## src/rtl/stopwatch_ctrl.sv

```systemverilog
`timescale 1ns/1ps
// stopwatch_ctrl: control block for a stopwatch with start/stop and clear buttons.
// It synchronizes and debounces the raw buttons, runs the IDLE/RUN/PAUSE state
// machine, and produces the count tick and clear pulses for the time counter
// datapath, plus the display digit scan index.
// Optional lap feature: define STOPWATCH_LAP_EN so that a clear press in RUN
// toggles lap_hold instead of clearing. Without the macro, lap_hold is tied low.
module stopwatch_ctrl #(
  parameter int DEB_CYCLES = 1000000,
  parameter int TICK_DIV   = 1000000,
  parameter int SCAN_DIV   = 100000
) (
  input  logic       clk,
  input  logic       reset,
  input  logic       start_stop,
  input  logic       clear,
  output logic       count_en,
  output logic       count_clr,
  output logic       running,
  output logic [1:0] state,
  output logic [1:0] scan_sel,
  output logic       lap_hold
);

  localparam int DEB_W  = (DEB_CYCLES > 1) ? $clog2(DEB_CYCLES) : 1;
  localparam int TICK_W = (TICK_DIV > 1)   ? $clog2(TICK_DIV)   : 1;
  localparam int SCAN_W = (SCAN_DIV > 1)   ? $clog2(SCAN_DIV)   : 1;

  localparam logic [DEB_W-1:0]  DEB_LAST  = DEB_W'(DEB_CYCLES - 1);
  localparam logic [TICK_W-1:0] TICK_LAST = TICK_W'(TICK_DIV - 1);
  localparam logic [SCAN_W-1:0] SCAN_LAST = SCAN_W'(SCAN_DIV - 1);

  // Button lanes: bit 0 is start/stop, bit 1 is clear.
  localparam int BTN_SS  = 0;
  localparam int BTN_CLR = 1;

  typedef enum logic [1:0] {
    ST_IDLE  = 2'b00,
    ST_RUN   = 2'b01,
    ST_PAUSE = 2'b10
  } state_t;

  logic [1:0]        btn_p0;
  logic [1:0]        btn_p1;
  logic [1:0]        btn_level;
  logic [1:0]        btn_press;
  logic [DEB_W-1:0]  deb_cnt [2];

  state_t            state_q;
  state_t            state_d;
  logic              clr_d;

  logic [TICK_W-1:0] tick_cnt;
  logic [SCAN_W-1:0] scan_cnt;

`ifdef STOPWATCH_LAP_EN
  logic              lap_tgl;
  logic              lap_q;
`endif

  // Two-flop synchronizer for both raw buttons.
  always_ff @(posedge clk or negedge reset) begin
    if (!reset) begin
      btn_p0 <= 2'b00;
      btn_p1 <= 2'b00;
    end else begin
      btn_p0 <= {clear, start_stop};
      btn_p1 <= btn_p0;
    end
  end

  // Debounce: flip the accepted level only after DEB_CYCLES consecutive
  // disagreeing samples; a single agreeing sample restarts the count.
  // A press pulse is emitted only on the 0->1 flip.
  always_ff @(posedge clk or negedge reset) begin
    if (!reset) begin
      btn_level <= 2'b00;
      btn_press <= 2'b00;
      for (int i = 0; i < 2; i++) begin
        deb_cnt[i] <= '0;
      end
    end else begin
      for (int i = 0; i < 2; i++) begin
        btn_press[i] <= 1'b0;
        if (btn_p1[i] != btn_level[i]) begin
          if (deb_cnt[i] == DEB_LAST) begin
            btn_level[i] <= btn_p1[i];
            btn_press[i] <= btn_p1[i];
            deb_cnt[i]   <= '0;
          end else begin
            deb_cnt[i] <= deb_cnt[i] + DEB_W'(1);
          end
        end else begin
          deb_cnt[i] <= '0;
        end
      end
    end
  end

  // Next-state decode: clear outranks start/stop when both press together.
  always_comb begin
    state_d = state_q;
    clr_d   = 1'b0;
`ifdef STOPWATCH_LAP_EN
    lap_tgl = 1'b0;
`endif
    if (btn_press[BTN_CLR]) begin
`ifdef STOPWATCH_LAP_EN
      if (state_q == ST_RUN) begin
        lap_tgl = 1'b1;
      end else begin
        state_d = ST_IDLE;
        clr_d   = 1'b1;
      end
`else
      state_d = ST_IDLE;
      clr_d   = 1'b1;
`endif
    end else if (btn_press[BTN_SS]) begin
      case (state_q)
        ST_IDLE:  state_d = ST_RUN;
        ST_RUN:   state_d = ST_PAUSE;
        ST_PAUSE: state_d = ST_RUN;
        default:  state_d = ST_IDLE;
      endcase
    end
  end

  // State register with registered running flag and clear pulse.
  always_ff @(posedge clk or negedge reset) begin
    if (!reset) begin
      state_q   <= ST_IDLE;
      running   <= 1'b0;
      count_clr <= 1'b0;
    end else begin
      state_q   <= state_d;
      running   <= (state_d == ST_RUN);
      count_clr <= clr_d;
    end
  end

  // Tick prescaler: advances only while staying in RUN, so a pause keeps the
  // partial tick and the resume finishes it; leaving to IDLE zeroes it.
  // Because it only advances when the next state is RUN, count_en can never
  // coincide with a pause, an idle state, or a count_clr pulse.
  always_ff @(posedge clk or negedge reset) begin
    if (!reset) begin
      tick_cnt <= '0;
      count_en <= 1'b0;
    end else begin
      count_en <= 1'b0;
      if ((state_q == ST_RUN) && (state_d == ST_RUN)) begin
        if (tick_cnt == TICK_LAST) begin
          tick_cnt <= '0;
          count_en <= 1'b1;
        end else begin
          tick_cnt <= tick_cnt + TICK_W'(1);
        end
      end else if (state_d == ST_IDLE) begin
        tick_cnt <= '0;
      end
    end
  end

  // Display scan: step the digit index once every SCAN_DIV cycles, always.
  always_ff @(posedge clk or negedge reset) begin
    if (!reset) begin
      scan_cnt <= '0;
      scan_sel <= 2'b00;
    end else if (scan_cnt == SCAN_LAST) begin
      scan_cnt <= '0;
      scan_sel <= scan_sel + 2'b01;
    end else begin
      scan_cnt <= scan_cnt + SCAN_W'(1);
    end
  end

`ifdef STOPWATCH_LAP_EN
  // Lap freeze flag: toggled by clear in RUN, dropped by any real clear.
  always_ff @(posedge clk or negedge reset) begin
    if (!reset) begin
      lap_q <= 1'b0;
    end else if (clr_d) begin
      lap_q <= 1'b0;
    end else if (lap_tgl) begin
      lap_q <= ~lap_q;
    end
  end

  assign lap_hold = lap_q;
`else
  assign lap_hold = 1'b0;
`endif

  assign state = state_q;

endmodule
```

## config.mk

```make
export PLATFORM = asap7
export DESIGN_NAME = stopwatch_ctrl
export DESIGN_NICKNAME = d
export VERILOG_FILES = /design/src/rtl/stopwatch_ctrl.sv
export SDC_FILE = /design/constraint.sdc
export NUM_CORES = 1
export LEC_CHECK = 0
export CAP_MARGIN = 10
export CORE_ASPECT_RATIO = 0.9
export CORE_MARGIN = 1
export CORE_UTILIZATION = 50
export CORNER = TC
export CTS_CLUSTER_SIZE = 10
export DETAILED_ROUTE_END_ITERATION = 8
export DONT_BUFFER_PORTS = 1
export PLACE_DENSITY = 0.67
export RECOVER_POWER = 25
export SETUP_SLACK_MARGIN = 20.0
export SLEW_MARGIN = 0
export SYNTH_ARGS = -nofsm -noshare
export SYNTH_HDL_FRONTEND = slang
export SYNTH_SLANG_ARGS = --single-unit
```

## constraint.sdc

```tcl
# times in ps, capacitances in fF
create_clock -name clk -period 410 [get_ports clk]
set_input_delay 82 -clock clk [delete_from_list [all_inputs] [get_ports clk]]
set_output_delay 82 -clock clk [all_outputs]
set_load 2 [all_outputs]
```

# Word level (Yosys, flattened, before mapping)
# Cells that the tools add are included.
# Widths: inputs -> output; s select.
# totals
latchBits	0
wordCells	53
in_bits	4
mem_bits_rw	0
out_inout_bits	8
ff_bits	92
romBits	0
memories	0
# classes
n_reduce_logical	7
n_mul	0
eq_ne	9
mux	18
bitwise	0
add_sub_neg	5
n_div	0
n_shift	0
order_cmp	0
# op_table
operator	n
$mux 20	7
$add 20x1->20 const B	3
$eq 20x20->1 const B	3
$add 17x1->17 const B	1
$eq 17x17->1 const B	1
$mux 17	1
$mux 1	7
$eq 2x1->1 const B	2
$logic_not 2->1	2
$mux 2	2
$pmux 2 s2	1
$reduce_and 2->1	2
$add 2x1->2 const B	1
$eq 2x2->1 const B	1
$ne 1x1->1	2
$reduce_bool 2->1	1
$reduce_or 2->1	1
$logic_and 1x1->1	1

# Depth between registers and ports, before layout
# Gate-level depths: netlist (run 1).
# logic_depth
ltp_word	8
ltp_mapped	8
depth_no_buf	6

# Worst setup path before layout (run 1)
# No wires, ideal clock.
# synth_path
kind	register -> register
from	reg scan_cnt[1]
to	reg scan_cnt[15]
path_stages_with_launch	7
n_path_buf	0
slack_ps	35.4
setup_time_ps	18.8
synth_period_minus_slack_ps	374.6
arrival_ps	355.8
cell_sequence	DFFASRHQNx1 > OR5x1 > OR5x1 > OR5x1 > OR3x1 > XOR2x2 > AND2x2
# synth_via
elab_chain_len	2
elab_cells_between_ends	3
classes_between	add/sub (1); eq/ne (1); mux (1)
# synth_rtl
element	line	rtl
start, declared	54	logic [SCAN_W-1:0] scan_cnt;
start signal, assigned	174	scan_cnt <= scan_cnt + SCAN_W'(1);
$add 17x1->17 / $eq 17x17->1 (equally long branches)	174, 170	
$mux 17 *	170	end else if (scan_cnt == SCAN_LAST) begin
# Mark *: on every way between the ends. The rest lies on a longest branch, timed or not.
# A chain may end at the register's enable or synchronous reset.

# Final worst setup path (run 1)
# layout_path
from	reg scan_cnt[0]
to	reg scan_cnt[15]
# The elaborated chain is that of the path after synthesis.

==> results of run 1 <==
metal layers:
metal / vias up / wire, µm / track usage (%)
M1: 1572 / - / -
M2: 2299 / 392 / 15.6
M3: 147 / 487 / 14.1
M4: 15 / 65 / 2.88
M5: 0 / 11 / 1.45
M6: 0 / 0 / 0
M7: - / 0 / 0
area by class of cell:
type / count / area [µm²]
flip-flops and latches: 92 / 34.9
fillers: 669 / 53.5
well taps: 78 / 2.27
inverters: 45 / 1.97
multi-input cells: 277 / 27.9
clock buffers: 10 / 1.12
tie cells: 93 / 4.07
repair buffers: 8 / 0.656
clock inverters: 5 / 0.437
worst min path at each step:
stage | end | slack (ps) | depth (start not counted)
after floorplan | btn_p1[0] | 47 | 1
after global placement | btn_p1[0] | 47 | 1
after detailed placement | btn_p1[0] | 47 | 1
after CTS | btn_p0[0] | 12 | 1
after global routing | btn_p0[0] | 8 | 1
final | btn_p0[1] | 14 | 1
logic make-up after synthesis:
| logic type | after synthesis |
|---|---|
| xor+xnor | 22 |
| compound gates | 63 |
| other cells | 2 |
| buf+inv | 57 |
| simple gates | 192 |
| flops | 92 |
what timing repair did:
item,CTS,global route
hold buffers,3,0
setup endpoints to repair,0,0
setup buffers,0,0
hold endpoints to repair,94,0
cell usage after synthesis (all sizes together):
| library cell | instances | area [µm²] |
|---|---|---|
| OA211 | 3 | 0.350 |
| NAND2 | 35 | 3.06 |
| DFFASRHQN | 92 | 34.9 |
| OR2 | 15 | 1.31 |
| OR5 | 9 | 1.05 |
| NOR2 | 10 | 0.875 |
| OR3 | 33 | 2.89 |
| OR4 | 16 | 1.63 |
| AND2 | 14 | 1.22 |
| NOR3 | 2 | 0.321 |
| AND4 | 7 | 0.714 |
| AO32 | 1 | 0.117 |
| AO21 | 18 | 1.57 |
| AND5 | 7 | 0.816 |
| TIELO | 1 | 0.0437 |
| XNOR2 | 6 | 0.962 |
| TIEHI | 1 | 0.0437 |
| OAI21 | 20 | 2.33 |
| AO22 | 1 | 0.131 |
| INV | 45 | 1.97 |
| AOI21 | 4 | 0.467 |
| AND3 | 44 | 3.85 |
| BUF | 12 | 0.889 |
| OA21 | 16 | 1.63 |
| XOR2 | 16 | 2.57 |
worst max-delay path: stages (launching register included):
cell,delay (ps)
DFFASRHQNx1,81
OR5x1,65
OR5x1,56
OR5x1,59
OR3x1,44
XOR2x2,38
AND2x2,19
power breakdown:
part	total, mW	switching (mW)	internal [mW]
Sequential	0.154	0.00223	0.152
Clock	0.147	0.0908	0.0559
Combinational	0.0180	0.0143	0.00366
state kept, by name, summed over array words and instances (netlist names), 2 cells and up:
name       flops
btn_level      2
btn_p0         2
btn_p1         2
btn_press      2
deb_cnt       40
scan_cnt      17
scan_sel       2
state          2
tick_cnt      20
==> key figures, run 1 <==
Status
  • Run status: complete, but fails checks
  • Failing checks: max-slew violations

Final layout
  • Non-filler instance count after layout: 608
  • Nets: 530
  • Most frequent cells in the layout: 92 x DFFASRHQNx1, 92 x TIEHIx1, 45 x INVx1, 44 x AND3x1, 35 x NAND2x1
  • Post-layout util: 57.8%
  • Area Growth Syn to Fin: 11.5%
  • Diodes inserted: 0
  • Fin area: 73.3 µm²
  • Fraction of layout instances using a drive strength above 1: 17.5%

Timing
  • Final Max Slew Viols: 93
  • Fmax: 2630 MHz
  • Layout Skew: 4.64 ps
  • Max_slew headroom: -25.3%
  • Final setup viols: 0
  • Setup repair after global routing missed its margin: false
  • Worst-margin pin slew: 401 ps
  • Worst Hold Slack: 14.2 ps
  • Fin Setup TNS: 0 ps
  • Endpoints failing hold: 0
  • Tmin final: 381 ps
  • Fin crit share: 92.9%
  • Setup ws final: 29.1 ps

Placement
  • # port buffers: 0
  • Placed cells: 590
  • Dpl hpwl: 658 µm
  • Routability cong.: 0.507
  • Area post-placement: 71.5 µm²
  • Dpl ws: 36.2 ps

Floorplanning
  • Core box area: 127 µm²
  • Site Rows: 39
  • Overall die height: 12.9 µm
  • Initial core utilization: 51.8%
  • Die footprint: 181 µm²
  • I/O Pins: 12
  • Die Wd: 14.1 µm

Drt
  • Drt wl/cell: 1.57 µm
  • DRT Pass-1 Iters: 4
  • Vias/cell: 6.63
  • DR vias: 4033
  • DRT antenna net count: 0
  • DRC Markers: 0
  • Final wirelength: 956 µm
  • First DRT Iteration DRCs: 106

Setup path
  • CP Launch Point: scan_cnt[0]
  • Worst reg-to-reg setup slack: 29 ps
  • Startpoint types: flip-flop
  • Required @ worst endpoint: 459 ps
  • Worst flop-to-flop path startpoint: scan_cnt[0]
  • Classification of the worst setup path: flip-flop to flip-flop
  • Worst-path maximum fanout: 6
  • Reg2Reg Depth: 6
  • Reg-to-reg endpoint: scan_cnt[15]
  • Critical path capture point type: flip-flop
  • CP arrival: 430 ps
  • Setup crit end: scan_cnt[15]

Yosys
  • Main combinational cell family by area after synthesis: simple AND/OR/NAND/NOR gates
  • Simple logic cell fraction of the synthesized area: 27.0%
  • Adder-Cell Fraction of Synth Area: 0%
  • Cells after Synth: 428
  • XOR/XNOR share of the synthesized area: 5.37%
  • Compound-Gate Fraction of Synth Area: 10.1%
  • Mapped Area: 65.7 µm²
  • Syn avg cell area: 0.153 µm²
  • Synth warn: 1
  • Synth cell types: 26
  • Post-synthesis sequential area ratio: 53.1%
  • Yosys reg bits: 92

CTS
  • Skew-Pair Late Insertion Delay: 66 ps
  • CTS tree: built
  • CTS H-tree depth: 3
  • Clock Path Buffers: 2
  • Reg clk slew, reported paths: 28 ps
  • Cts bufs inserted: 9
  • Clk sinks: 92
  • Clock Tree Root: BUFx4

Run
  • Total of max-cap violations: 0

Pwr
  • Pwr per Cell Area: 4350 nW/µm²
  • Leakage dissipation: 49.0 nW
  • Tot Pwr: 0.319 mW
  • VDD IR max: 1.59 mV

Global route
  • Grt ovf: 0
  • GRT Total Usage: 6.92%
  • Vias in the first global route: 3739
  • First-pass GRT wire length: 1640 µm
  • Pin count of the biggest net entering global routing: 93

Worst hold path
  • Hold Crit Start: clear
  • Hold WC Path Type: input pin to flip-flop
No activity file was read; power rests on OpenSTA's default activity.
==> run 2, diff against run 1 <==
- CORE_ASPECT_RATIO: 0.9 -> 0.7
- CORE_UTILIZATION: 50 -> 52
- PLACE_DENSITY: 0.67 -> 0.69
==> run 2 against run 1 <==
Compared with the run above:
- the flow still finishes with violations (max-slew violations)
- clock skew barely moved
- sequential share of layout area down 0.085 points
- count of clock-buffer cells in the layout grew 3
- sequential power hardly changed
- wire length rose by 2.1%
- clock power is 17% higher
- total power is 7.8% higher
- maximum frequency increased by 0.50%
- utilization up 1.9 points
- final cell count decreased by 1.5%
- global-route usage increased by 0.10 points
- critical endpoint unchanged
- highest routed layer unchanged
==> key figures, run 2 (same netlist as run 1, synthesis figures left out) <==
CTS
  • CTS H-tree depth: 3 (unchanged)
  • Clk sinks: 92 (unchanged)
  • Skew-Pair Late Insertion Delay: 65 ps (about the same)
  • Clock Path Buffers: 2 (unchanged)
  • Cts bufs inserted: 9 (unchanged)
  • CTS Hold Bufs: 3 (unchanged)
  • Setup bufs post-CTS: 0 (unchanged)
  • Reg clk slew, reported paths: 27 ps (about the same)
  • CTS tree: built
  • Clock Tree Root: BUFx4

Drt
  • Drt wl/cell: 1.63 µm (+3.6%)
  • DRT antenna net count: 0 (unchanged)
  • DRT Pass-1 Iters: 2 (-2)
  • DR vias: 4126 (+2.3%)
  • DRC Markers: 0 (unchanged)
  • First DRT Iteration DRCs: 132 (+25%)
  • WL M4: 67 µm (+3.1%)
  • Vias/cell: 6.89 (+3.8%)
  • M3 WL post-DR: 469 µm (-3.7%)
  • Wire length on M2: 421 µm (+7.4%)
  • Final wirelength: 976 µm (+2.1%)

Setup path
  • Reg2Reg Depth: 6 (unchanged)
  • Crit path buf inv count: 0 (unchanged)
  • Top delay family on crit path: simple AND/OR/NAND/NOR gates
  • Worst path cell trace: OR5x1, OR5x1, OR5x1, OR3x1, XOR2x2, AND2x2
  • CP arrival: 428 ps (-2 ps)
  • Worst reg-to-reg setup slack: 31 ps (+2 ps)
  • Classification of the worst setup path: flip-flop to flip-flop
  • Startpoint types: flip-flop
  • Worst-path maximum fanout: 6 (unchanged)
  • Crit path top cell by count: OR5x1
  • Slowest stage delay, CP: 81 ps (about the same)
  • Critical path capture point type: flip-flop
  • Total stage count of the critical path: 6 (unchanged)
  • Required @ worst endpoint: 459 ps (about the same)
  • Slowest stage cell, crit path: DFFASRHQNx1

Timing
  • Endpoints failing hold: 0 (unchanged)
  • Setup repair after global routing missed its margin: false
  • Layout Skew: 4.65 ps (+0.0124 ps)
  • Final setup viols: 0 (unchanged)
  • Setup ws final: 31.0 ps (+1.90 ps)
  • Fin crit share: 92.4% (-0.46 points)
  • Worst-margin pin slew: 417 ps (+16.1 ps)
  • Max_slew headroom: -30.3% (-5.0 points)
  • Final Max Slew Viols: 93 (unchanged)
  • Fin Setup TNS: 0 ps (unchanged)
  • Tmin final: 379 ps (-1.90 ps)
  • Fmax: 2640 MHz (+0.50%)

Placement
  • Dpl hpwl: 670 µm (+1.8%)
  • Area post-placement: 71.2 µm² (-0.41%)
  • Routability cong.: 0.543 (+7.2%)
  • # port buffers: 0 (unchanged)
  • Dpl ws: 37.2 ps (+0.916 ps)

Status
  • Failing checks: max-slew violations
  • Run status: complete, but fails checks

Floorplanning
  • Die footprint: 176 µm² (-2.9%)
  • Site Rows: 34 (-13%)
  • Initial core utilization: 53.4% (+1.6 points)
  • I/O Pins: 12 (unchanged)
  • Overall die height: 11.4 µm (-11%)
  • Die Wd: 15.4 µm (+9.6%)
  • Core box area: 123 µm² (-3.0%)

Global route
  • Vias in the first global route: 3725 (-0.37%)
  • GRT Total Usage: 7.02% (+0.10 points)
  • Pin count of the biggest net entering global routing: 93 (unchanged)
  • Grt ovf: 0 (unchanged)
  • First-pass GRT wire length: 1680 µm (+2.4%)

Final layout
  • Diodes inserted: 0 (unchanged)
  • Nets: 530 (unchanged)
  • Post-layout util: 59.7% (+1.9 points)
  • Largest register FFs: 40 (unchanged)
  • Most frequent cells in the layout: 92 x DFFASRHQNx1, 92 x TIEHIx1, 45 x INVx1, 44 x AND3x1, 35 x NAND2x1
  • Area Growth Syn to Fin: 11.7%
  • Largest reg by FF count: deb_cnt
  • Fraction of layout instances using a drive strength above 1: 17.7% (+0.16 points)
  • Fin area: 73.4 µm² (+0.18%)
  • Largest regs: deb_cnt: 40 flops, tick_cnt: 20 flops, scan_cnt: 17 flops

Pwr
  • Sw Share: 31.2% (-2.4 points)
  • Leakage dissipation: 49.7 nW (+1.3%)
  • Pwr per Cell Area: 4690 nW/µm² (+7.6%)
  • Seq pwr share: 44.8% (-3.5 points)
  • Logic pwr share: 5.3% (-0.4 points)
  • Sw Pwr: 0.107 mW (about the same)
  • VDD IR max: 1.55 mV (-2.7%)
  • Clock power share: 49.9% (+3.9 points)
  • Tot Pwr: 0.344 mW (+7.8%)
  • Int Pwr: 0.236 mW (+12%)

Worst hold path
  • Hold Crit Depth: 1 (unchanged)
  • Hold WC Path Type: input pin to flip-flop

Run
  • Total of max-cap violations: 0 (unchanged)
[run 2: final timing paths]
path,startpoint,end
max,scan_cnt[0],scan_cnt[15]
min,clear,btn_p0[1]
max reg2reg,scan_cnt[0],scan_cnt[15]
min reg2reg,btn_p0[1],btn_p1[1]
max in group asynchronous,reset,tick_cnt[16]
min in group asynchronous,reset,deb_cnt[38]
[run 2: cell type report]
class                      instances  area (µm²)
clock buffer                      13        1.68
fill                             658        49.5
multi-input combinational        277        27.9
inverter                          45        1.97
clock inverter                     3       0.306
tap                               68        1.98
tie                               93        4.07
timing repair buffer               8       0.656
sequential                        92        34.9
[run 2: routing by layer]
layer / track usage [%] / vias up / part of all wire, %
M7: 0 / - / 0
M6: 0 / 0 / 0
M5: 1.78 / 0 / 1.7
M4: 2.02 / 21 / 6.9
M3: 13.3 / 165 / 48
M2: 17.6 / 2367 / 43
M1: - / 1573 / -
[run 2: worst reg2reg max path, stage by stage, from the launching register on]
cell and delay [ps]:
DFFASRHQNx1 81, OR5x1 66, OR5x1 57, OR5x1 60, OR3x1 44, XOR2x2 39
AND2x2 19
[run 2: power by group through the flow]
stage	combinational [mW]	clock [mW]	sequential, mW
floorplan	0.0123	0	0.159
global placement	0.0125	0	0.159
detailed placement	0.0125	0	0.159
CTS	0.0183	0.175	0.154
global route	0.0197	0.182	0.154
finish	0.0181	0.172	0.154
[run 2: stage by stage]
| step | cells | hold WS [ps] |
|---|---|---|
| after floorplan | 519 | 46.6 |
| after global placement | 580 | 48.0 |
| after detailed placement | 580 | 47.6 |
| after CTS | 599 | 12.0 |
| after global routing | 599 | 8.34 |
| final | 599 | 14.3 |
==> run 3, diff against run 2 <==
- ABC_CLOCK_PERIOD_IN_PS: default -> 410
- CTS_CLUSTER_SIZE: 10 -> default
- REMOVE_ABC_BUFFERS: default -> 1
==> run 3 against run 2 <==
Compared with the run above:
- the flow still finishes with violations (max-slew violations)
- count of clock-buffer cells in the layout down 1
- utilization about the same
- largest power group unchanged
- clock power down 4%
==> key figures, run 3 (same netlist as run 1, synthesis figures left out) <==
Pwr
  • Leakage dissipation: 49.5 nW (-0.35%)
  • Tot Pwr: 0.337 mW (-1.9%)
  • VDD IR max: 2.28 mV (+47%)
  • Pwr per Cell Area: 4590 nW/µm² (-2.0%)

CTS
  • Clock Path Buffers: 2 (unchanged)
  • Skew-Pair Late Insertion Delay: 66 ps (about the same)
  • Cts bufs inserted: 9 (unchanged)
  • Clock Tree Root: BUFx4
  • CTS tree: built
  • Setup bufs post-CTS: 0 (unchanged)
  • CTS H-tree depth: 3 (unchanged)
  • Reg clk slew, reported paths: 26 ps (about the same)
  • Clk sinks: 92 (unchanged)

Timing
  • Fmax: 2680 MHz (+1.5%)
  • Final setup viols: 0 (unchanged)
  • Endpoints failing hold: 0 (unchanged)
  • Setup repair after global routing missed its margin: false
  • Fin crit share: 91.1% (-1.4 points)
  • Worst-margin pin slew: 395 ps (-22.2 ps)
  • Tmin final: 373 ps (-5.70 ps)
  • Layout Skew: 5.33 ps (+0.678 ps)
  • Fin Setup TNS: 0 ps (unchanged)
  • Max_slew headroom: -23.4% (+6.9 points)
  • Final Max Slew Viols: 93 (unchanged)

Final layout
  • Largest reg by FF count: deb_cnt
  • Most frequent cells in the layout: 92 x DFFASRHQNx1, 92 x TIEHIx1, 45 x INVx1, 44 x AND3x1, 35 x NAND2x1
  • Largest register FFs: 40 (unchanged)
  • Post-layout util: 59.8% (about the same)
  • Largest regs: deb_cnt: 40 flops, tick_cnt: 20 flops, scan_cnt: 17 flops
  • Fraction of layout instances using a drive strength above 1: 17.5% (-0.16 points)
  • Non-filler instance count after layout: 598 (-0.17%)
  • Area Growth Syn to Fin: 11.8% (about the same)
  • Nets: 530 (unchanged)
  • Diodes inserted: 0 (unchanged)

Setup path
  • Worst reg-to-reg setup slack: 37 ps (+6 ps)
  • Slowest stage delay, CP: 79 ps (about the same)
  • Slowest stage cell, crit path: DFFASRHQNx1
  • Worst path cell trace: OR5x1, OR5x1, OR4x1, OR3x1, XNOR2x2, AND2x2
  • Worst flop-to-flop path startpoint: deb_cnt[20]
  • Startpoint types: flip-flop
  • Required @ worst endpoint: 457 ps (-2 ps)
  • Critical path capture point type: flip-flop
  • CP arrival: 421 ps (-8 ps)
  • Worst-path maximum fanout: 6 (unchanged)
  • Reg2Reg Depth: 6 (unchanged)
  • Top delay family on crit path: simple AND/OR/NAND/NOR gates
  • Classification of the worst setup path: flip-flop to flip-flop
  • Reg-to-reg endpoint: deb_cnt[39]
  • Crit path buf inv count: 0 (unchanged)
  • Crit path top cell by count: OR5x1

Global route
  • Grt ovf: 0 (unchanged)
  • Pin count of the biggest net entering global routing: 93 (unchanged)
  • First-pass GRT wire length: 1660 µm (-1.2%)
  • Vias in the first global route: 3680 (-1.2%)
  • GRT Total Usage: 6.98% (-0.039 points)

Worst hold path
  • Hold Crit Depth: 1 (unchanged)
  • Hold Crit Start: clear
  • Hold WC Path Type: input pin to flip-flop
  • WHS Endpoint: btn_p0[1]

Drt
  • Drt wl/cell: 1.66 µm (+1.7%)
  • DRC Markers: 0 (unchanged)
  • DRT antenna net count: 0 (unchanged)
  • DRT Pass-1 Iters: 4 (+2)
  • Final wirelength: 991 µm (+1.5%)
  • Vias/cell: 6.93 (+0.68%)
  • DR vias: 4147 (+0.51%)
  • First DRT Iteration DRCs: 92 (-30%)

Floorplanning
  • Overall die height: 11.4 µm (unchanged)
  • Site Rows: 34 (unchanged)
  • I/O Pins: 12 (unchanged)
  • Initial core utilization: 53.4% (unchanged)
  • Die footprint: 176 µm² (unchanged)
  • Core box area: 123 µm² (unchanged)
  • Die Wd: 15.4 µm (unchanged)

Run
  • Total of max-cap violations: 0 (unchanged)

Placement
  • Dpl hpwl: 683 µm (+1.8%)
  • Placed cells: 580 (unchanged)
  • # port buffers: 0 (unchanged)
  • Routability cong.: 0.554 (+2.0%)

Status
  • Failing checks: max-slew violations
  • Run status: complete, but fails checks
[run 3: cell count changes in the layout (fill, tap and decap cells not counted)]
cell / previous run / this run
INVx3: 0 / 1
CKINVDCx5p33: 0 / 1
INVx6: 0 / 1
INVx5: 3 / 0
BUFx10: 2 / 3
BUFx8: 2 / 0
[run 3: routing by layer]
layer	GRT usage, %	vias up	wire, µm
M2	16.9	2359	419
M6	0	0	0
M1	-	1572	-
M3	13.7	191	484
M5	1.36	0	13
M4	2.26	25	73
M7	0	-	0
[run 3: worst max path at each step]
stage	end	slack [ps]	from	cells after the start
2_1_floorplan	scan_cnt[15]	35	scan_cnt[1]	6
3_3_place_gp	deb_cnt[39]	49	deb_cnt[20]	6
3_5_place_dp	deb_cnt[19]	43	deb_cnt[0]	6
4_1_cts	deb_cnt[19]	38	deb_cnt[0]	6
5_1_grt	deb_cnt[19]	29	deb_cnt[0]	6
6_report	deb_cnt[39]	37	deb_cnt[20]	6
[run 3: cell type report]
class                   instances  area, µm²
clock buffers                  12       1.53
multi-input cells             277       27.9
repair buffers                  8      0.656
fillers                       623       49.5
inverters                      45       1.97
clock inverters                 3      0.510
well taps                      68       1.98
flip-flops and latches         92       34.9
tie cells                      93       4.07
[run 3: report_power, final]
part           total [mW]  switching (mW)  internal, mW
Clock               0.165          0.0901        0.0748
Sequential          0.154         0.00225         0.152
Combinational      0.0182          0.0145       0.00366
Total               0.337           0.107         0.230
[run 3: what timing repair did]
action,in CTS,in global routing
setup endpoints to repair,0,0
hold endpoints to repair,94,0
hold buffers,3,0
[run 3: metrics by stage]
step / area (µm²) / hold slack [ps] / setup slack [ps]
after floorplan: 68.8 / 46.6 / 35.4
after global placement: 71.2 / 46.9 / 49.1
after detailed placement: 71.2 / 48.1 / 43.1
after CTS: 73.6 / 12.8 / 38.4
after global routing: 73.5 / 10.0 / 29.0
final: 73.5 / 15.6 / 36.7
